The PDK used here is ASAP7 with modified .lib files: the timing, capacitance and power values were changed, while the .lef, .gds and wire RC files are unchanged. All results below are for the modified .lib, and differ from what the original PDK gives.

<file path="src/rtl/button_debounce.sv">
// Debounced push-button: 2-flop synchronizer, press/release debounce FSM, press counter.
// Define BUTTON_DEBOUNCE_LONG_PRESS_EN to build the long-press hold counter and LONG_HELD state.
module button_debounce #(
  parameter int unsigned CLK_FREQ_HZ   = 50000000,
  parameter int unsigned DEBOUNCE_MS   = 20,
  parameter int unsigned LONG_PRESS_MS = 1000,
  parameter bit          ACTIVE_LOW    = 1'b1
) (
  input  logic       clk,
  input  logic       rst_n,
  input  logic       btn_in,
  output logic       btn_level,
  output logic       press_pulse,
  output logic       release_pulse,
  output logic       long_pulse,
  output logic [7:0] press_count
);

  localparam int unsigned DEB_CYCLES  = (CLK_FREQ_HZ / 1000) * DEBOUNCE_MS;
  localparam int unsigned LONG_CYCLES = (CLK_FREQ_HZ / 1000) * LONG_PRESS_MS;
  localparam int unsigned CNT_W       = $clog2(LONG_CYCLES + 1);
  // The IDLE/PRESSED sample that starts a debounce window counts as the first of DEB_CYCLES.
  localparam logic [CNT_W-1:0] DEB_LAST = CNT_W'(DEB_CYCLES - 2);
  localparam logic RELEASED = ACTIVE_LOW;

`ifdef BUTTON_DEBOUNCE_LONG_PRESS_EN
  typedef enum logic [2:0] {IDLE, PRESS_DEB, PRESSED, LONG_HELD, RELEASE_DEB} state_t;
  localparam logic [CNT_W-1:0] HOLD_LAST = CNT_W'(LONG_CYCLES - 1);
  logic [CNT_W-1:0] hold_q, hold_d;
  logic             from_long_q, from_long_d;
  logic             long_pulse_q, long_pulse_d;
`else
  typedef enum logic [1:0] {IDLE, PRESS_DEB, PRESSED, RELEASE_DEB} state_t;
`endif

  state_t           state_q, state_d;
  logic [CNT_W-1:0] deb_cnt_q, deb_cnt_d;
  logic             sync1_q, sync1_d, sync2_q, sync2_d;
  logic             btn_level_q, btn_level_d;
  logic             press_pulse_q, press_pulse_d;
  logic             release_pulse_q, release_pulse_d;
  logic [7:0]       press_count_q, press_count_d;
  logic             s;

  assign s = sync2_q ^ RELEASED;

  always_comb begin
    sync1_d         = btn_in;
    sync2_d         = sync1_q;
    state_d         = state_q;
    deb_cnt_d       = deb_cnt_q;
    btn_level_d     = btn_level_q;
    press_pulse_d   = 1'b0;
    release_pulse_d = 1'b0;
    press_count_d   = press_count_q;
`ifdef BUTTON_DEBOUNCE_LONG_PRESS_EN
    hold_d          = hold_q;
    from_long_d     = from_long_q;
    long_pulse_d    = 1'b0;
`endif
    case (state_q)
      IDLE: begin
        if (s) begin
          state_d   = PRESS_DEB;
          deb_cnt_d = '0;
        end
      end
      PRESS_DEB: begin
        if (!s) begin
          state_d   = IDLE;
          deb_cnt_d = '0;
        end else if (deb_cnt_q >= DEB_LAST) begin
          state_d       = PRESSED;
          deb_cnt_d     = '0;
          btn_level_d   = 1'b1;
          press_pulse_d = 1'b1;
          press_count_d = press_count_q + 8'd1;
`ifdef BUTTON_DEBOUNCE_LONG_PRESS_EN
          hold_d        = '0;
          from_long_d   = 1'b0;
`endif
        end else begin
          deb_cnt_d = deb_cnt_q + CNT_W'(1);
        end
      end
      PRESSED: begin
        if (!s) begin
          state_d   = RELEASE_DEB;
          deb_cnt_d = '0;
`ifdef BUTTON_DEBOUNCE_LONG_PRESS_EN
          from_long_d = 1'b0;
        end else if (hold_q >= HOLD_LAST) begin
          state_d      = LONG_HELD;
          long_pulse_d = 1'b1;
        end else begin
          hold_d = hold_q + CNT_W'(1);
`endif
        end
      end
`ifdef BUTTON_DEBOUNCE_LONG_PRESS_EN
      LONG_HELD: begin
        if (!s) begin
          state_d     = RELEASE_DEB;
          deb_cnt_d   = '0;
          from_long_d = 1'b1;
        end
      end
`endif
      RELEASE_DEB: begin
        if (s) begin
          // Short release bounce: resume the originating state, hold count untouched.
`ifdef BUTTON_DEBOUNCE_LONG_PRESS_EN
          state_d = from_long_q ? LONG_HELD : PRESSED;
`else
          state_d = PRESSED;
`endif
          deb_cnt_d = '0;
        end else if (deb_cnt_q >= DEB_LAST) begin
          state_d         = IDLE;
          deb_cnt_d       = '0;
          btn_level_d     = 1'b0;
          release_pulse_d = 1'b1;
        end else begin
          deb_cnt_d = deb_cnt_q + CNT_W'(1);
        end
      end
      default: state_d = IDLE;
    endcase
  end

  always_ff @(posedge clk) begin
    if (!rst_n) begin
      state_q         <= IDLE;
      deb_cnt_q       <= '0;
      sync1_q         <= RELEASED;
      sync2_q         <= RELEASED;
      btn_level_q     <= 1'b0;
      press_pulse_q   <= 1'b0;
      release_pulse_q <= 1'b0;
      press_count_q   <= '0;
`ifdef BUTTON_DEBOUNCE_LONG_PRESS_EN
      hold_q          <= '0;
      from_long_q     <= 1'b0;
      long_pulse_q    <= 1'b0;
`endif
    end else begin
      state_q         <= state_d;
      deb_cnt_q       <= deb_cnt_d;
      sync1_q         <= sync1_d;
      sync2_q         <= sync2_d;
      btn_level_q     <= btn_level_d;
      press_pulse_q   <= press_pulse_d;
      release_pulse_q <= release_pulse_d;
      press_count_q   <= press_count_d;
`ifdef BUTTON_DEBOUNCE_LONG_PRESS_EN
      hold_q          <= hold_d;
      from_long_q     <= from_long_d;
      long_pulse_q    <= long_pulse_d;
`endif
    end
  end

  assign btn_level     = btn_level_q;
  assign press_pulse   = press_pulse_q;
  assign release_pulse = release_pulse_q;
  assign press_count   = press_count_q;
`ifdef BUTTON_DEBOUNCE_LONG_PRESS_EN
  assign long_pulse    = long_pulse_q;
`else
  assign long_pulse    = 1'b0;
`endif

endmodule

</file>
<file path="config.mk">
export PLATFORM = asap7
export DESIGN_NAME = button_debounce
export DESIGN_NICKNAME = d
export VERILOG_FILES = /design/src/rtl/button_debounce.sv
export SDC_FILE = /design/constraint.sdc
export NUM_CORES = 1
export LEC_CHECK = 0
export ABC_AREA = 1
export BUFFER_PORTS_ARGS = -buffer_cell BUFx2_ASAP7_75t_R
export CAP_MARGIN = 10
export CORE_MARGIN = 1
export CORE_UTILIZATION = 39
export CORNER = TC
export CTS_CLUSTER_SIZE = 8
export DETAILED_ROUTE_END_ITERATION = 10
export SLEW_MARGIN = 20
export SYNTH_ARGS = -nofsm -noshare
export SYNTH_HDL_FRONTEND = slang
export SYNTH_SLANG_ARGS = --single-unit
export TC_NLDM_LIB_FILES = /design/modified/asap7sc7p5t_AO_RVT_TT_nldm_211120.lib /design/modified/asap7sc7p5t_INVBUF_RVT_TT_nldm_220122.lib /design/modified/asap7sc7p5t_OA_RVT_TT_nldm_211120.lib /design/modified/asap7sc7p5t_SIMPLE_RVT_TT_nldm_211120.lib /design/modified/asap7sc7p5t_SEQ_RVT_TT_nldm_220123.lib
</file>
<file path="constraint.sdc">
# times in ps, capacitances in fF
create_clock -name clk -period 330 [get_ports clk]
set_input_delay 33 -clock clk [delete_from_list [all_inputs] [get_ports clk]]
set_output_delay 33 -clock clk [all_outputs]
set_load 0.5 [all_outputs]
</file>
<file path="asap7_excerpts/config.mk">
# Excerpt of asap7/config.mk
# A value set with ?= is a default, which the design's own settings replace.
export DONT_USE_CELLS          = *x1p*_ASAP7* *xp*_ASAP7*
export DONT_USE_CELLS          += SDF* ICG*
export IO_PLACER_H             ?= M4
export IO_PLACER_V             ?= M5
export PLACE_DENSITY ?= 0.60
export MIN_ROUTING_LAYER       ?= M2
export MIN_CLK_ROUTING_LAYER   ?= M4
export MAX_ROUTING_LAYER       ?= M7
</file>
<file path="asap7_excerpts/tech.lef">
# Excerpt of asap7/lef/asap7_tech_1x_201209.lef
LAYER M1
  TYPE ROUTING ;
  DIRECTION VERTICAL ;
  PITCH 0.036 ;
  WIDTH 0.018 ;
END M1
LAYER M2
  TYPE ROUTING ;
  DIRECTION HORIZONTAL ;
  WIDTH 0.018 ;
  PITCH 0.045 0.036 ;
END M2
LAYER M3
  TYPE ROUTING ;
  DIRECTION VERTICAL ;
  PITCH 0.036 ;
  WIDTH 0.018 ;
END M3
LAYER M4
  TYPE ROUTING ;
  DIRECTION HORIZONTAL ;
  PITCH 0.048 ;
  WIDTH 0.024 ;
END M4
LAYER M5
  TYPE ROUTING ;
  DIRECTION VERTICAL ;
  PITCH 0.048 ;
  WIDTH 0.024 ;
END M5
LAYER M6
  TYPE ROUTING ;
  DIRECTION HORIZONTAL ;
  PITCH 0.064 ;
  WIDTH 0.032 ;
END M6
LAYER M7
  TYPE ROUTING ;
  DIRECTION VERTICAL ;
  PITCH 0.064 ;
  WIDTH 0.032 ;
  TYPE ROUTING ;
  DIRECTION VERTICAL ;
END M7
# Excerpt of asap7/lef/asap7sc7p5t_28_R_1x_220121a.lef
SITE asap7sc7p5t
  CLASS CORE ;
  SIZE 0.054 BY 0.270 ;
END asap7sc7p5t
</file>
<file path="asap7_excerpts/setRC.tcl">
# Excerpt of asap7/setRC.tcl
# kohm/um and fF/um, for estimates until the routed wires are extracted.
set_layer_rc -layer M2 -resistance 4.62311E-02 -capacitance 1.84542E-01
set_layer_rc -layer M3 -resistance 3.63251E-02 -capacitance 1.53955E-01
set_layer_rc -layer M4 -resistance 2.03083E-02 -capacitance 1.89434E-01
set_layer_rc -layer M5 -resistance 1.93005E-02 -capacitance 1.71593E-01
set_layer_rc -layer M6 -resistance 1.18619E-02 -capacitance 1.76146E-01
set_layer_rc -layer M7 -resistance 1.25311E-02 -capacitance 1.47030E-01
set_wire_rc -signal -resistance 3.23151E-02 -capacitance 1.73323E-01
set_wire_rc -clock -resistance 5.13971E-02 -capacitance 1.44549E-01
</file>
<file path="asap7_excerpts/modified/cells.lib">
/* modified .lib: these are not the original PDK's values */
/* Excerpt of the modified library that the flow read. It holds, for a selection of cell families,
   the type with the most instances after synthesis of the first run. Some cells of the worst setup
   path after layout of the first run are included. Delay tables are given for some arcs of that
   path, cut to the rows and columns near its slews and loads. Further tables are examples, with
   their first few index points only. Units and nominal conditions, the same in each file, are given
   once. Other cells, attributes and tables are omitted. */
/* /design/modified/asap7sc7p5t_AO_RVT_TT_nldm_211120.lib (modified) */
library (asap7sc7p5t_AO_RVT_TT_nldm_211120) {
  delay_model : table_lookup;
  capacitive_load_unit (1,ff);
  leakage_power_unit : "1pW";
  time_unit : "1ps";
  voltage_unit : "1V";
  nom_voltage : 0.7;
  lu_table_template (delay_template_7x7_x1) {
    variable_1 : input_net_transition;
    variable_2 : total_output_net_capacitance;
  }
  cell (AOI21x1_ASAP7_75t_R) {
    area : 0.11664;
    leakage_power () {
      value : 92.6801;
    }
    pin (Y) {
      direction : output;
      function : "(!A1 * !B) + (!A2 * !B)";
      timing () {
        related_pin : "A2";
        timing_sense : negative_unate;
        timing_type : combinational;
        cell_rise (delay_template_7x7_x1) {
          index_1 ("10, 20");
          index_2 ("0.36, 0.72");
          values ( \
            "14.0829, 16.0421", \
            "17.2074, 19.4805" \
          );
        }
      }
    }
    pin (A1) {
      direction : input;
      capacitance : 0.890016;
    }
    pin (A2) {
      direction : input;
      capacitance : 0.770631;
    }
    pin (B) {
      direction : input;
      capacitance : 0.907496;
    }
  }
}
/* /design/modified/asap7sc7p5t_INVBUF_RVT_TT_nldm_220122.lib (modified) */
library (asap7sc7p5t_INVBUF_RVT_TT_nldm_211120) {
  lu_table_template (delay_template_7x7_x1) {
    variable_1 : input_net_transition;
    variable_2 : total_output_net_capacitance;
  }
  cell (BUFx2_ASAP7_75t_R) {
    area : 0.0729;
    leakage_power () {
      value : 107.777;
    }
    pin (Y) {
      direction : output;
      function : "A";
    }
    pin (A) {
      direction : input;
      capacitance : 0.454137;
    }
  }
  cell (BUFx6f_ASAP7_75t_R) {
    area : 0.1458;
    pin (Y) {
      direction : output;
      function : "A";
      timing () {
        related_pin : "A";
        timing_sense : positive_unate;
        timing_type : combinational;
        cell_fall (delay_template_7x7_x1) {
          index_1 ("10, 20, 40");
          index_2 ("2.88, 5.76");
          values ( \
            "21.9304, 24.7209", \
            "26.3629, 29.1138", \
            "33.8194, 36.7069" \
          );
        }
      }
    }
    pin (A) {
      direction : input;
      capacitance : 1.02244;
    }
  }
  cell (INVx1_ASAP7_75t_R) {
    area : 0.04374;
    leakage_power () {
      value : 31.2069;
    }
    pin (Y) {
      direction : output;
      function : "!A";
      timing () {
        related_pin : "A";
        timing_sense : negative_unate;
        timing_type : combinational;
        cell_fall (delay_template_7x7_x1) {
          index_1 ("10, 20, 40");
          index_2 ("0.72, 1.44, 2.88");
          values ( \
            "7.63589, 10.058, 14.6884", \
            "10.005, 13.2406, 18.2177", \
            "13.1363, 17.6444, 24.3374" \
          );
        }
      }
    }
    pin (A) {
      direction : input;
      capacitance : 0.495942;
    }
  }
}
/* /design/modified/asap7sc7p5t_OA_RVT_TT_nldm_211120.lib (modified) */
library (asap7sc7p5t_OA_RVT_TT_nldm_211120) {
  lu_table_template (delay_template_7x7_x1) {
    variable_1 : input_net_transition;
    variable_2 : total_output_net_capacitance;
  }
  cell (OAI21x1_ASAP7_75t_R) {
    area : 0.11664;
    leakage_power () {
      value : 70.0425;
    }
    pin (Y) {
      direction : output;
      function : "(!A1 * !A2) + (!B)";
      timing () {
        related_pin : "A1";
        timing_sense : negative_unate;
        timing_type : combinational;
        cell_rise (delay_template_7x7_x1) {
          index_1 ("5, 10");
          index_2 ("0.72, 1.44, 2.88");
          values ( \
            "17.667, 22.5402, 32.2116", \
            "20.2611, 25.1832, 34.9156" \
          );
        }
      }
    }
    pin (A1) {
      direction : input;
      capacitance : 1.1124;
    }
    pin (A2) {
      direction : input;
      capacitance : 0.952497;
    }
    pin (B) {
      direction : input;
      capacitance : 1.25069;
    }
  }
}
/* /design/modified/asap7sc7p5t_SIMPLE_RVT_TT_nldm_211120.lib (modified) */
library (asap7sc7p5t_SIMPLE_RVT_TT_nldm_211120) {
  lu_table_template (delay_template_7x7_x1) {
    variable_1 : input_net_transition;
    variable_2 : total_output_net_capacitance;
  }
  power_lut_template (power_template_7x7_x1) {
    variable_1 : input_transition_time;
    variable_2 : total_output_net_capacitance;
  }
  cell (AND3x1_ASAP7_75t_R) {
    area : 0.08748;
    leakage_power () {
      value : 87.6612;
    }
    pin (Y) {
      direction : output;
      function : "(A * B * C)";
      timing () {
        related_pin : "A";
        timing_sense : positive_unate;
        timing_type : combinational;
        cell_rise (delay_template_7x7_x1) {
          index_1 ("5, 10, 20");
          index_2 ("0.72, 1.44");
          values ( \
            "26.2838, 30.8227", \
            "27.8388, 32.4344", \
            "31.2781, 35.7416" \
          );
        }
      }
    }
    pin (A) {
      direction : input;
      capacitance : 0.483599;
    }
    pin (B) {
      direction : input;
      capacitance : 0.453472;
    }
    pin (C) {
      direction : input;
      capacitance : 0.452878;
    }
  }
  cell (NAND2x1_ASAP7_75t_R) {
    area : 0.08748;
    leakage_power () {
      value : 72.076;
    }
    pin (Y) {
      direction : output;
      function : "(!A) + (!B)";
      timing () {
        related_pin : "A";
        timing_sense : negative_unate;
        timing_type : combinational;
        cell_fall (delay_template_7x7_x1) {
          index_1 ("10, 20");
          index_2 ("0.72, 1.44");
          values ( \
            "9.34107, 11.597", \
            "11.2749, 13.9294" \
          );
        }
      }
      timing () {
        related_pin : "B";
        timing_sense : negative_unate;
        timing_type : combinational;
        cell_rise (delay_template_7x7_x1) {
          index_1 ("5, 10, 20, 40");
          index_2 ("1.44, 2.88");
          values ( \
            "12.1716, 18.3847", \
            "13.9587, 20.1848", \
            "17.7867, 24.0106", \
            "23.863, 31.6794" \
          );
        }
      }
      internal_power () {
        related_pin : "B";
        rise_power (power_template_7x7_x1) {
          index_1 ("5, 10, 20");
          index_2 ("0.72, 1.44, 2.88");
          values ( \
            "0.122154, 0.127013, 0.130949", \
            "0.117348, 0.121155, 0.125559", \
            "0.112594, 0.115491, 0.119879" \
          );
        }
      }
    }
    pin (A) {
      direction : input;
      capacitance : 0.92087;
    }
    pin (B) {
      direction : input;
      capacitance : 0.921008;
    }
  }
  cell (NOR2x1_ASAP7_75t_R) {
    area : 0.08748;
    leakage_power () {
      value : 45.9552;
    }
    pin (Y) {
      direction : output;
      function : "(!A * !B)";
      timing () {
        related_pin : "A";
        timing_sense : negative_unate;
        timing_type : combinational;
        cell_rise (delay_template_7x7_x1) {
          index_1 ("5, 10, 20");
          index_2 ("0.72, 1.44");
          values ( \
            "14.0542, 18.3027", \
            "16.3311, 20.6131", \
            "19.9461, 24.711" \
          );
        }
      }
    }
    pin (A) {
      direction : input;
      capacitance : 0.771047;
    }
    pin (B) {
      direction : input;
      capacitance : 0.783229;
    }
  }
  cell (OR2x2_ASAP7_75t_R) {
    area : 0.08748;
    leakage_power () {
      value : 79.5986;
    }
    pin (Y) {
      direction : output;
      function : "(A) + (B)";
      timing () {
        related_pin : "A";
        timing_sense : positive_unate;
        timing_type : combinational;
        cell_rise (delay_template_7x7_x1) {
          index_1 ("5, 10");
          index_2 ("1.44, 2.88");
          values ( \
            "32.8946, 38.8927", \
            "36.0311, 42.0575" \
          );
        }
      }
    }
    pin (A) {
      direction : input;
      capacitance : 0.374971;
    }
    pin (B) {
      direction : input;
      capacitance : 0.385365;
    }
  }
  cell (TIELOx1_ASAP7_75t_R) {
    area : 0.04374;
    leakage_power () {
      value : 1.73837;
    }
    pin (L) {
      direction : output;
      function : "0";
    }
  }
  cell (XOR2x2_ASAP7_75t_R) {
    area : 0.16038;
    leakage_power () {
      value : 126.826;
    }
    pin (Y) {
      direction : output;
      function : "(A * !B) + (!A * B)";
      timing () {
        related_pin : "A";
        timing_sense : positive_unate;
        timing_type : combinational;
        when : "!B";
        cell_rise (delay_template_7x7_x1) {
          index_1 ("5, 10, 20");
          index_2 ("1.44, 2.88, 5.76");
          values ( \
            "22.1734, 25.9339, 32.3788", \
            "23.3346, 27.0925, 33.5373", \
            "25.4876, 29.2281, 35.6504" \
          );
        }
      }
      internal_power () {
        related_pin : "B";
        when : "!A";
        rise_power (power_template_7x7_x1) {
          index_1 ("5, 10");
          index_2 ("1.44, 2.88, 5.76");
          values ( \
            "0.128738, 0.132764, 0.137911", \
            "0.126916, 0.131165, 0.136383" \
          );
        }
      }
    }
    pin (A) {
      direction : input;
      capacitance : 0.966879;
    }
    pin (B) {
      direction : input;
      capacitance : 1.02063;
    }
  }
}
/* /design/modified/asap7sc7p5t_SEQ_RVT_TT_nldm_220123.lib (modified) */
library (asap7sc7p5t_SEQ_RVT_TT_nldm_220123) {
  lu_table_template (delay_template_7x7) {
    variable_1 : input_net_transition;
    variable_2 : total_output_net_capacitance;
  }
  power_lut_template (passive_power_template_7x1) {
    variable_1 : input_transition_time;
  }
  cell (DFFHQNx1_ASAP7_75t_R) {
    area : 0.2916;
    leakage_power () {
      value : 222.845;
    }
    pin (QN) {
      direction : output;
      function : "IQN";
      timing () {
        related_pin : "CLK";
        timing_sense : non_unate;
        timing_type : rising_edge;
        cell_fall (delay_template_7x7) {
          index_1 ("20, 40");
          index_2 ("0.72, 1.44, 2.88");
          values ( \
            "58.4718, 64.5417, 74.187", \
            "65.0114, 71.0719, 80.7152" \
          );
        }
      }
    }
    pin (CLK) {
      direction : input;
      capacitance : 0.384536;
      internal_power () {
        when : "(!D * !QN)";
        fall_power (passive_power_template_7x1) {
          index_1 ("5, 10");
          values ( \
            "0.327087, 0.325131" \
          );
        }
      }
    }
    pin (D) {
      direction : input;
      capacitance : 0.452646;
    }
    ff (IQN,IQNN) {
      clocked_on : "CLK";
      next_state : "!D";
    }
  }
}
</file>
# results with the modified .lib
### After elaboration in Yosys (flattened, before gate mapping)

Cells that the tools add are included.

* multipliers: 0
* add/subtract/negate cells: 2
* $lt $le $gt $ge: 1
* multiplexer cells: 19
* reductions and logical operators: 8
* bitwise gates (word level): 3
* div/mod/pow operators: 0
* shifts and indexed selects: 0
* equal/unequal tests: 11

Operators with widths (count)
* two-way mux 26 bit: 5
* one-hot mux 26 bit (4 select lines): 1
* adder 26 x 1 -> 26 bit, second input constant: 1
* >= comparator 26 x 20 -> 1 bit, second input constant: 1
* two-way mux 2 bit: 6
* inequality test 2 bit, second input constant: 6
* adder 8 x 1 -> 8 bit, second input constant: 1
* one-hot mux 2 bit (4 select lines): 1
* inequality test 3 bit, second input constant: 2
* AND reduction 3 bit: 2
* two-way mux 1 bit: 5
* AND reduction 5 bit: 1
* == test 2 bit, second input constant: 2
* AND reduction 4 bit: 1
* inverter 1 bit: 3
* OR reduction 3 bit: 1
* == test 2 x 1 -> 1 bit, second input constant: 1
* logical NOT 2 bit: 1
* one-hot mux 1 bit (2 select lines): 1
* AND reduction 2 bit: 1
* nonzero test 2 bit: 1

* register bits: 41
* memories kept: 0
* ROM bits: 0
* bits in writable memories: 0
* output and inout bits: 12
* latch bits: 0

### Depth between registers and ports, before layout

Gate-level depths: netlist of the first run.

* word-level depth: 4
* mapped depth: 12
* depth with buffers taken out: 11

### Least setup slack after synthesis of the first run

No wires, ideal clock.

* path type: register -> register
* start: reg deb_cnt_q[0]
* end: reg deb_cnt_q[17]
* clock period less this slack: 297.4 ps
* setup time: 22.3 ps
* data arrival time: 275.1 ps
* setup slack: 32.6 ps
* stages on the path, launching flop included: 9
* path buffers: 0
* path through: DFFHQNx1 -> NOR2x2 -> NAND2x2 -> NOR2x2 -> AND2x4 -> NAND2x2 -> XOR2x1 -> NAND2x1 -> AOI21x1

* cells in the longest elaborated chain, start to end: 4
* elaborated cells between the ends (all ways): 6
* those cells by class: add/sub (1); order compare (1); mux (4)

RTL lines
* start, declared: line 37 `logic [CNT_W-1:0] deb_cnt_q, deb_cnt_d;`
* start signal, assigned: line 148 `deb_cnt_q <= deb_cnt_d;`
* adder 26 x 1 -> 26 bit / >= comparator 26 x 20 -> 1 bit (equally long branches)
* two-way mux 26 bit (*): line 72, 118
* two-way mux 26 bit, on equally long branches: line 110, 69
* one-hot mux 26 bit (4 select lines) (*): line 61 `case (state_q)`

Mark *: on every way between the ends. The rest lies on a longest branch, timed or not.
A chain may end at the register's enable or synchronous reset.

### Final worst setup path of the first run

* start: reg deb_cnt_q[10]
* end: reg press_count_q[2] (netlist: press_count[2])

* cells in the longest elaborated chain, start to end: 2

RTL lines
* >= comparator 26 x 20 -> 1 bit: line 72 `end else if (deb_cnt_q >= DEB_LAST) begin`
* AND reduction 3 bit (no line)
* end signal, assigned: line 154 `press_count_q <= press_count_d;`
* end, declared: line 42 `logic [7:0] press_count_q, press_count_d;`

No other way between the ends.

### Cells and area after synthesis of the first run, for the excerpt's cell types

Cells by type
* NAND2x1: count 60, area 5.249 µm²
* DFFHQNx1: count 35, area 10.206 µm²
* INVx1: count 35, area 1.531 µm²
* AOI21x1: count 26, area 3.033 µm²
* XOR2x2: count 19, area 3.047 µm²
* NOR2x1: count 15, area 1.312 µm²
* AND3x1: count 12, area 1.050 µm²
* OR2x2: count 8, area 0.700 µm²
* BUFx2: count 6, area 0.437 µm²
* OAI21x1: count 3, area 0.350 µm²
* BUFx6f: count 1, area 0.146 µm²
* TIELOx1: count 1, area 0.044 µm²
* types not in the excerpt (16): count 49, area 6.692 µm²
* total: count 270, area 33.796 µm²

### Slew, load and delay along the final worst setup path of the first run

Loads are pin plus wire capacitance. Wire resistance can move a delay away from a plain table lookup.

* path type: register -> register
* clock arrival at the launching flip-flop: 64.2 ps

Arc by arc
* DFFHQNx1: timing arc CLK->QN, transitions rise->fall, input wire delay 0.0 ps, slew at the input 39.0 ps, load capacitance 2.65 fF, arc delay 78.8 ps
* NAND2x1: timing arc B->Y, transitions fall->rise, input wire delay 0.1 ps, slew at the input 39.2 ps, load capacitance 1.82 fF, arc delay 25.6 ps
* INVx1: timing arc A->Y, transitions rise->fall, input wire delay 0.3 ps, slew at the input 28.8 ps, load capacitance 0.90 fF, arc delay 12.3 ps
* NAND2x1: timing arc A->Y, transitions fall->rise, input wire delay 0.0 ps, slew at the input 13.0 ps, load capacitance 0.94 fF, arc delay 15.0 ps
* NAND2x1: timing arc A->Y, transitions rise->fall, input wire delay 0.0 ps, slew at the input 16.5 ps, load capacitance 0.98 fF, arc delay 11.5 ps
* NAND2x1: timing arc B->Y, transitions fall->rise, input wire delay 0.1 ps, slew at the input 14.4 ps, load capacitance 1.96 fF, arc delay 17.8 ps
* NAND2x2: timing arc B->Y, transitions rise->fall, input wire delay 0.2 ps, slew at the input 26.0 ps, load capacitance 4.21 fF, arc delay 17.7 ps
* NAND2x2: timing arc A->Y, transitions fall->rise, input wire delay 0.3 ps, slew at the input 22.1 ps, load capacitance 3.71 fF, arc delay 22.2 ps
* NAND2x2: timing arc A->Y, transitions rise->fall, input wire delay 0.5 ps, slew at the input 26.7 ps, load capacitance 8.86 fF, arc delay 24.2 ps
* BUFx6f: timing arc A->Y, transitions fall->fall, input wire delay 1.3 ps, slew at the input 39.5 ps, load capacitance 5.23 fF, arc delay 35.8 ps
* INVx11: timing arc A->Y, transitions fall->rise, input wire delay 0.5 ps, slew at the input 14.9 ps, load capacitance 9.10 fF, arc delay 10.5 ps
* NAND2x1: timing arc B->Y, transitions rise->fall, input wire delay 0.5 ps, slew at the input 12.8 ps, load capacitance 0.95 fF, arc delay 10.0 ps
* AOI21x1: timing arc A2->Y, transitions fall->rise, input wire delay 0.1 ps, slew at the input 11.3 ps, load capacitance 0.50 fF, arc delay 15.2 ps

* data arrival time: 364.6 ps
* required time: 375.5 ps
* setup slack: 10.9 ps

# results with the modified .lib
==> summary.txt, run 1 <==
Critical path
  • Cell Chain, Critical Path: NAND2x1 > INVx1 > NAND2x1 > NAND2x1 > NAND2x1 > NAND2x2 > NAND2x2 > NAND2x2 > BUFx6f > INVx11 > NAND2x1 > AOI21x1
  • Reg-to-Reg Start: deb_cnt_q[10]
  • Reg2reg path depth: 12
  • CP Launch Type: register
  • Crit path max-delay family: simple AND/OR/NAND/NOR gates
  • Worst path buffer plus inverter count: 3
  • Reg2reg end: press_count[2]
  • Crit path largest cell delay: 79 ps
  • CP endpoint kind: register
  • CP max FO: 11
  • R2r setup slk: 11 ps
  • WP data arrival: between 300 and 400 ps
  • Most frequent CP cell: NAND2x1
  • Critical setup path kind: register to register
  • CP required: between 300 and 400 ps
  • Slowest CP cell: DFFHQNx1

Die
  • Die H: roughly 11 um
  • Starting density of the core: 0.399
  • Chip Width: 11.3 um
  • Die area: 128 um2
  • Row Count: 34
  • Core box area: 84.8 um2
  • # IOs: 15

CTS
  • Reg clk slew, reported paths: 39 ps
  • H-tree levels: 2
  • Worst-Skew Late Latency: 64 ps
  • CTS tree: built
  • Num Clock Sinks: 35
  • Clock buffer depth: 2
  • CTS root buffer: BUFx2
  • TritonCTS Buffers: 5

STA
  • Worst Skew: about 6.4 ps
  • Max-slew violations: 0
  • Fmax: ~3100 MHz
  • Fin. Hold Viols: 0
  • Hold WS: 5.32 ps
  • Total negative slack: 0 ps
  • Max-slew headroom: 0.718
  • Number of setup violations in the final report: 0
  • Part of the cycle the worst path needs: 0.967
  • Final worst slack: around 11 ps
  • Fin crit period: about 320 ps
  • Worst-Margin Slew: about 90 ps

Yosys
  • Post-synth top area share: 0.302
  • Post-Syn Area per Cell: approximately 0.13 um2
  • Top cells by area, synth: DFFHQNx1 (30%), NAND2x1 (16%), XOR2x2 (9.0%), AOI21x1 (9.0%), NAND3x1 (4.7%)
  • Ys Warns: 1
  • Compound-gate portion of the synthesized area: 0.121
  • XOR/XNOR Fraction of Synth Area: 0.0953
  • Adder-Cell Fraction of Synth Area: 0
  • Synthesis-stage register bit count: 35
  • Post-synthesis sequential area ratio: 0.302
  • Synthesized Nets: between 200 and 300
  • Mapped Area: about 34 um2
  • Dominant cell type by area after synthesis: DFFHQNx1
  • Simple-Gate Fraction of Synth Area: 0.379
  • Netlist cell types: 28
  • Cells after Synth: 270
  • Largest family of logic cells by synthesized area: simple AND/OR/NAND/NOR gates

Drt
  • DRT M2 WL: between 200 and 250 um
  • Drt first pass iters: 2
  • DR WL M4: 18 um
  • Vias/cell: 5.23
  • Routed len/inst: ~1.4 um
  • Post-route ant nets: 0
  • Post-Route WL: 513 um
  • First DRT Iteration DRCs: 16
  • # DRC: 0
  • Total number of vias: approximately 1900
  • M3 WL post-DR: around 240 um

Run status
  • Status: finished, final reports clean

Layout
  • Fillers: 453
  • Area of the multi-input gates: roughly 20 um2
  • FF+latch area: roughly 10 um2
  • Share of cells above drive strength 1: 0.319
  • Final non-filler cell total: around 370
  • Most frequent cells in the layout: NAND2x1 (60), INVx1 (35), DFFHQNx1 (35)
  • N_diodes: 0
  • Nets: just over 300
  • Area Growth Syn to Fin: 12.8%
  • Most common cell after layout, fill and taps aside: NAND2x1

Hold path
  • Type of the most critical hold path: primary input to register
  • WHS Path Cells: 2
  • Hold Startpoint: btn_in
  • Hold Path End: sync1_q

Global routing
  • First-pass GRT wire length: around 870 um
  • GR Util All Layers: 0.0547
  • Number of global-route vias before repair: between 1500 and 2000
  • Largest net degree at the start of global routing: 18
  • GRT overflow: 0

Run
  • Max_cap viols: 0

Placement
  • Dpl cells: ~350
  • RePlAce Congestion: 0.522
  • Place WS: between 10 and 15 ps
  • Post-DP HPWL: about 390 um
  • IO Port Bufs: 13

Pwr
  • Leak: between 20 and 30 nW
  • Max rail drop VDD: about 0.0011 V
  • Pwr/cell area: ~3800 mW/mm2
  • Tot Pwr: around 0.15 mW
[worst max-delay path by stage]
stage          cells past startpoint             end           from  slack [ps]
6_report                          12  press_count[2]  deb_cnt_q[10]          11
5_1_grt                           12  press_count[2]  deb_cnt_q[10]        -0.8
4_1_cts                            9  press_count[0]  deb_cnt_q[10]           5
3_5_place_dp                       9  press_count[0]  deb_cnt_q[10]          11
3_3_place_gp                       9  press_count[0]  deb_cnt_q[10]          14
2_1_floorplan                      8   deb_cnt_q[17]   deb_cnt_q[0]          33
[stage by stage]
stage               instance area, um2  utilization
floorplan                         33.8            -
global placement                  36.5        0.430
detailed placement                36.5        0.430
CTS                               37.3        0.440
global route                      38.1        0.450
finish                            38.1        0.450
[cells in the mapped netlist, drive strengths merged]
| library cell | count |
|---|---|
| AO21 | 4 |
| NOR3 | 1 |
| NAND3 | 11 |
| NAND2 | 70 |
| BUF | 11 |
| AO22 | 2 |
| INV | 42 |
| AOI21 | 26 |
| AND2 | 4 |
| DFFHQN | 35 |
| OR2 | 8 |
| AND3 | 12 |
| TIELO | 1 |
| NOR2 | 19 |
| OA21 | 1 |
| XOR2 | 20 |
| OAI21 | 3 |
[cell families (layout without fill, tap and decap cells)]
family,count (synthesis),count (layout)
simple gates,125,125
xor+xnor,20,20
flops,35,35
buf+inv,53,84
other cells,1,1
compound gates,36,36
[layout make-up]
cell class,instances,share of cell area
multi-input combinational,181,0.528
sequential,35,0.268
timing repair buffer,34,0.0757
inverter,42,0.0559
tap,68,0.0520
clock buffer,7,0.0168
clock inverter,1,0.00230
tie,1,0.00115
[repair_timing]
action / CTS / global route
hold buffers: 1 / 0
resized for setup: 0 / 0
endpoints found under the setup margin: 0 / 1
endpoints found under the hold margin: 1 / 0
setup buffers: 0 / 9
[routing by layer]
layer | vias up | GRT usage | share of wire
M3 | 42 | 0.108 | 0.48
M1 | 874 | - | -
M2 | 996 | 0.123 | 0.45
M4 | 19 | 0.0138 | 0.035
M6 | 0 | 0 | 0
M7 | - | 0 | 0
M5 | 0 | 0.0217 | 0.035
[report_power, final]
group | total [mW] | switching (mW) | internal [mW]
registers | 0.0719 | 0.000623 | 0.0713
logic | 0.0116 | 0.00888 | 0.00272
clock network | 0.0621 | 0.0382 | 0.0239
total | 0.146 | 0.0477 | 0.0979
[state kept, by name, indices dropped and copies added, names as in the netlist]
signal	count
deb_cnt_q	20
sync1_q	1
sync2_q	1
btn_level	1
press_count	8
press_pulse	1
release_pulse	1
state_q	2
Power figures use the tool's default switching activity.
==> inputs of run 2 (changes only) <==
Settings changed: HOLD_SLACK_MARGIN set to 3.0, PLACE_DENSITY_LB_ADDON set to 0.05.
Clock period 330 ps to 360 ps, I/O delays scaled along.
# results with the modified .lib
==> run 2 against run 1 <==
Highest routed layer is now M7. Count of clock-buffer cells in the layout is the same. Clock skew is 1.1 ps lower. Clock power is 8.7% lower. Worst setup slack better by 26 ps. Die area did not move. Critical path type unchanged.
==> summary.txt, run 2 (synthesis results as in run 1) <==
Run status
  • Status: finished, final reports clean

STA
  • Fin. Hold Viols: 0
  • Hold WS: ~18 ps
  • Max-slew headroom: 0.643
  • Total negative slack: 0 ps
  • Part of the cycle the worst path needs: 0.897
  • Fmax: 3100 MHz
  • Fin crit period: 323 ps
  • RSZ-0062 raised after global routing: false
  • Number of setup violations in the final report: 0
  • Worst Skew: 5.31 ps
  • Max-slew violations: 0
  • Worst-Margin Slew: roughly 110 ps

CTS
  • Post-CTS sizing: 0
  • CTS tree: built
  • Hold buffer count at cts: 1
  • Reg clk slew, reported paths: ~40 ps
  • Num Clock Sinks: 35
  • # Post-CTS Setup Buffers: 0
  • CTS root buffer: BUFx2
  • Clock buffer depth: 2
  • H-tree levels: 2
  • Worst-Skew Late Latency: around 65 ps
  • TritonCTS Buffers: 5

Drt
  • # DRC: 0
  • Routed len/inst: ~1.5 um
  • Post-route ant nets: 0
  • Total number of vias: approximately 1900
  • First DRT Iteration DRCs: 22
  • Post-Route WL: ~550 um
  • Vias/cell: roughly 5.4
  • Drt first pass iters: 4

Die
  • Starting density of the core: 0.399
  • # IOs: 15
  • Core box area: around 85 um2
  • Die H: 11.3 um
  • Die area: approximately 130 um2
  • Chip Width: between 10 and 15 um
  • Row Count: 34

Critical path
  • Crit path largest cell delay: just under 90 ps
  • Worst Setup EP: press_count[0]
  • Most frequent CP cell: NAND2x2
  • R2r setup slk: 37 ps
  • Reg2reg end: press_count[0]
  • Cell Chain, Critical Path: NAND2x2 > NOR2x2 > NAND2x1 > NAND2x1 > NAND2x2 > NAND2x2 > NAND2x2 > XOR2x2 > NOR2x1
  • Slowest CP cell: DFFHQNx1
  • Worst path depth: 9
  • CP required: approximately 410 ps
  • Reg-to-Reg Start: deb_cnt_q[15]
  • WP data arrival: ~370 ps
  • CP endpoint kind: register
  • Start point of the critical path: deb_cnt_q[15]
  • Critical setup path kind: register to register
  • Crit path max-delay family: simple AND/OR/NAND/NOR gates
  • Reg2reg path depth: 9
  • CP max FO: 11
  • Worst path buffer plus inverter count: 0
  • CP Launch Type: register

Hold path
  • Type of the most critical hold path: primary input to register

Layout
  • Max reg flops: 20
  • N_diodes: 0
  • Most frequent cells in the layout: NAND2x1 (60), INVx1 (35), DFFHQNx1 (35)
  • Area of the multi-input gates: 20.1 um2
  • Area Growth Syn to Fin: 9.92%
  • Biggest register: deb_cnt_q
  • Nets: between 200 and 300
  • Most common cell after layout, fill and taps aside: NAND2x1
  • FF+latch area: just over 10 um2
  • Share of cells above drive strength 1: 0.296
  • Fillers: around 450

Global routing
  • Largest net degree at the start of global routing: 16
  • Number of global-route vias before repair: between 1500 and 2000
  • First-pass GRT wire length: 918 um
  • GR Util All Layers: 0.0581
  • GRT overflow: 0

Pwr
  • Leak: approximately 26 nW
  • Max rail drop VDD: 0.000887 V
  • Tot Pwr: approximately 0.13 mW
  • Pwr/cell area: between 3000 and 4000 mW/mm2

Placement
  • IO Port Bufs: 13
  • Post-DP HPWL: approximately 420 um
  • RePlAce Congestion: 0.503

Run
  • Max_cap viols: 0
-- run 2: worst min-delay path: stages --
cell and delay (ps):
BUFx2 16, BUFx2 40, NAND2x1 13
-- run 2: worst min-delay path by stage --
stage | cells after the start | to | slack, ps | start
global placement | 1 | sync2_q | 52 | sync1_q
detailed placement | 1 | sync2_q | 52 | sync1_q
CTS | 2 | sync1_q | 5 | btn_in
floorplan | 1 | sync2_q | 52 | sync1_q
finish | 3 | sync2_q | 18 | rst_n
global route | 3 | sync2_q | 17 | rst_n
-- run 2: through the flow --
stage	worst slack, ps	instances	utilization	cell area (um2)
5_1_grt	23.6	359	0.438	37.1
6_report	37.0	359	0.438	37.1
4_1_cts	35.2	358	0.437	37.1
3_5_place_dp	38.8	349	0.428	36.3
2_1_floorplan	62.6	270	-	33.8
3_3_place_gp	43.6	349	0.428	36.3
-- run 2: per-layer routing --
metal  part of all wire  routed length [um]  vias to the layer above  global-route usage
M1                    -                   -                      853                   -
M2                 0.46                 251                     1034               0.138
M3                 0.47                 256                       36               0.112
M4                0.035                  19                       19              0.0164
M5                0.033                  18                        4              0.0177
M6                    0                   0                        2                   0
M7               0.0018                   1                        -                   0
-- run 2: layout make-up --
class | count | area share
clock buffer | 7 | 0.0165
clock inverter | 1 | 0.00275
inverter | 42 | 0.0573
multi-input combinational | 181 | 0.542
sequential | 35 | 0.275
tap | 68 | 0.0534
tie | 1 | 0.00118
timing repair buffer | 24 | 0.0522
-- run 2: where the power goes --
part	internal, mW	switching [mW]
logic	0.00260	0.00821
registers	0.0653	0.000545
clock network	0.0207	0.0361
total	0.0886	0.0448
==> inputs of run 3 (changes only) <==
Settings changed: CORE_UTILIZATION 39 to 55.
# results with the modified .lib
==> run 3 against run 2 <==
Non-clock buffer count decreased by 5. Core utilization increased by 18 points. Hold slack improved by 1.0 ps. Total power about the same. Routed wire length decreased by 10%. Critical endpoint unchanged. Largest cell class unchanged.
==> summary.txt, run 3 (synthesis results as in run 1) <==
Critical path
  • Cell Chain, Critical Path: INVx4 > NAND2x2 > NOR2x2 > NAND2x1 > NAND2x1 > NAND2x2 > NAND2x2 > NAND2x2 > XOR2x2 > NOR2x1
  • Slowest CP cell: DFFHQNx1
  • Reg2reg path depth: 10
  • Most frequent CP cell: NAND2x2
  • Crit path largest cell delay: 91 ps
  • CP endpoint kind: register
  • Critical setup path kind: register to register
  • WP data arrival: 378 ps
  • CP Launch Type: register
  • CP required: about 410 ps
  • CP max FO: 11

Placement
  • IO Port Bufs: 13
  • RePlAce Congestion: 0.528
  • Place WS: 32.0 ps
  • Placed inst area: around 36 um2
  • Post-DP HPWL: 376 um

Die
  • Die H: roughly 9.8 um
  • Core box area: roughly 59 um2
  • Starting density of the core: 0.575
  • # IOs: 15
  • Chip Width: 9.84 um
  • Die area: slightly below 100 um2
  • Row Count: 28

STA
  • Part of the cycle the worst path needs: 0.919
  • Number of setup violations in the final report: 0
  • Final worst slack: 29.2 ps
  • Fin crit period: around 330 ps
  • Worst-Margin Slew: 117 ps
  • Worst Skew: about 7 ps
  • Total negative slack: 0 ps
  • Max-slew headroom: 0.633
  • Fin. Hold Viols: 0
  • Fmax: ~3000 MHz
  • RSZ-0062 raised after global routing: false
  • Max-slew violations: 0

Drt
  • Post-Route WL: approximately 490 um
  • DR WL M4: ~24 um
  • Total number of vias: between 2000 and 2500
  • M3 WL post-DR: 242 um
  • Routed len/inst: 1.44 um
  • Max Used Layer: M5
  • DRT M2 WL: roughly 220 um
  • Vias/cell: 5.86
  • Post-route ant nets: 0
  • # DRC: 0
  • First DRT Iteration DRCs: 20
  • Drt first pass iters: 4

Global routing
  • GRT overflow: 0
  • GR Util All Layers: 0.0658
  • First-pass GRT wire length: between 800 and 900 um
  • Number of global-route vias before repair: between 1500 and 2000
  • Largest net degree at the start of global routing: 16

Layout
  • Share of cells above drive strength 1: 0.283
  • Final instance area: 36.4 um2
  • Most frequent cells in the layout: NAND2x1 (60), INVx1 (35), DFFHQNx1 (35)
  • Final Util: 0.619
  • Nets: roughly 290
  • Most common cell after layout, fill and taps aside: NAND2x1
  • N_diodes: 0
  • Biggest register: deb_cnt_q
  • Area Growth Syn to Fin: 7.64%
  • Max reg flops: 20

Run status
  • Status: finished, final reports clean

Run
  • Max_cap viols: 0

CTS
  • Num Clock Sinks: 35
  • H-tree levels: 2
  • Post-CTS sizing: 0
  • CTS tree: built
  • Hold buffer count at cts: 1
  • Worst-Skew Late Latency: about 64 ps
  • TritonCTS Buffers: 5
  • Clock buffer depth: 2
  • # Post-CTS Setup Buffers: 0
  • Reg clk slew, reported paths: 40 ps
  • CTS root buffer: BUFx2

Pwr
  • Pwr/cell area: 3670 mW/mm2
  • Leak: 24.9 nW
  • Max rail drop VDD: between 0.001 and 0.0015 V

Hold path
  • Type of the most critical hold path: primary input to register
  • WHS Path Cells: 3
==> run 3: cell types whose count changed in the layout (fill, tap and decap cells not counted) <==
cell	before	now
BUFx3	8	3
INVx4	2	3
BUFx2	21	20
==> run 3: worst max-delay path, delay by kind of cell (launching register included) <==
kind	cells	cell delay, ps
xor gates and xnor gates	1	38
DFF	1	91
buffers and inverters	1	17
and+or+nand+nor	8	166
==> run 3: per-stage QoR <==
step / power (mW) / cells / hold WS (ps)
5_1_grt: 0.138 / 342 / 18.1
4_1_cts: 0.134 / 341 / 6.11
3_3_place_gp: 0.0795 / 332 / 52.3
2_1_floorplan: 0.0777 / 270 / 51.8
6_report: 0.133 / 342 / 18.6
3_5_place_dp: 0.0795 / 332 / 52.5
==> run 3: worst paths after layout <==
path	slack, ps	endpoint	from
worst max-delay path	29	press_count[0]	deb_cnt_q[14]
worst min-delay path	19	sync2_q	rst_n
worst max register to register	29	press_count[0]	deb_cnt_q[14]
worst min register to register	51	sync2_q	sync1_q
==> run 3: report_power, final <==
part / switching [mW] / total (mW) / internal (mW)
registers: 0.000608 / 0.0659 / 0.0653
logic: 0.00819 / 0.0108 / 0.00256
clock network: 0.0368 / 0.0568 / 0.0200
==> run 3: metal layers <==
layer | global-route usage | vias up
M1 | - | 844
M2 | 0.153 | 1098
M3 | 0.134 | 47
M4 | 0.0191 | 16
M5 | 0.0126 | 0
M6 | 0 | 0
M7 | 0 | -
==> run 3: layout make-up <==
cell class                      instances  area [um2]
Timing Repair Buffer                   19        1.50
Clock inverter                          2       0.190
Clock buffer                            6       0.539
Fill cell                             331        22.4
Tap cell                               56        1.63
Tie cell                                1      0.0437
Sequential cell                        35        10.2
Multi-Input combinational cell        181        20.1
Inverter                               42        2.13
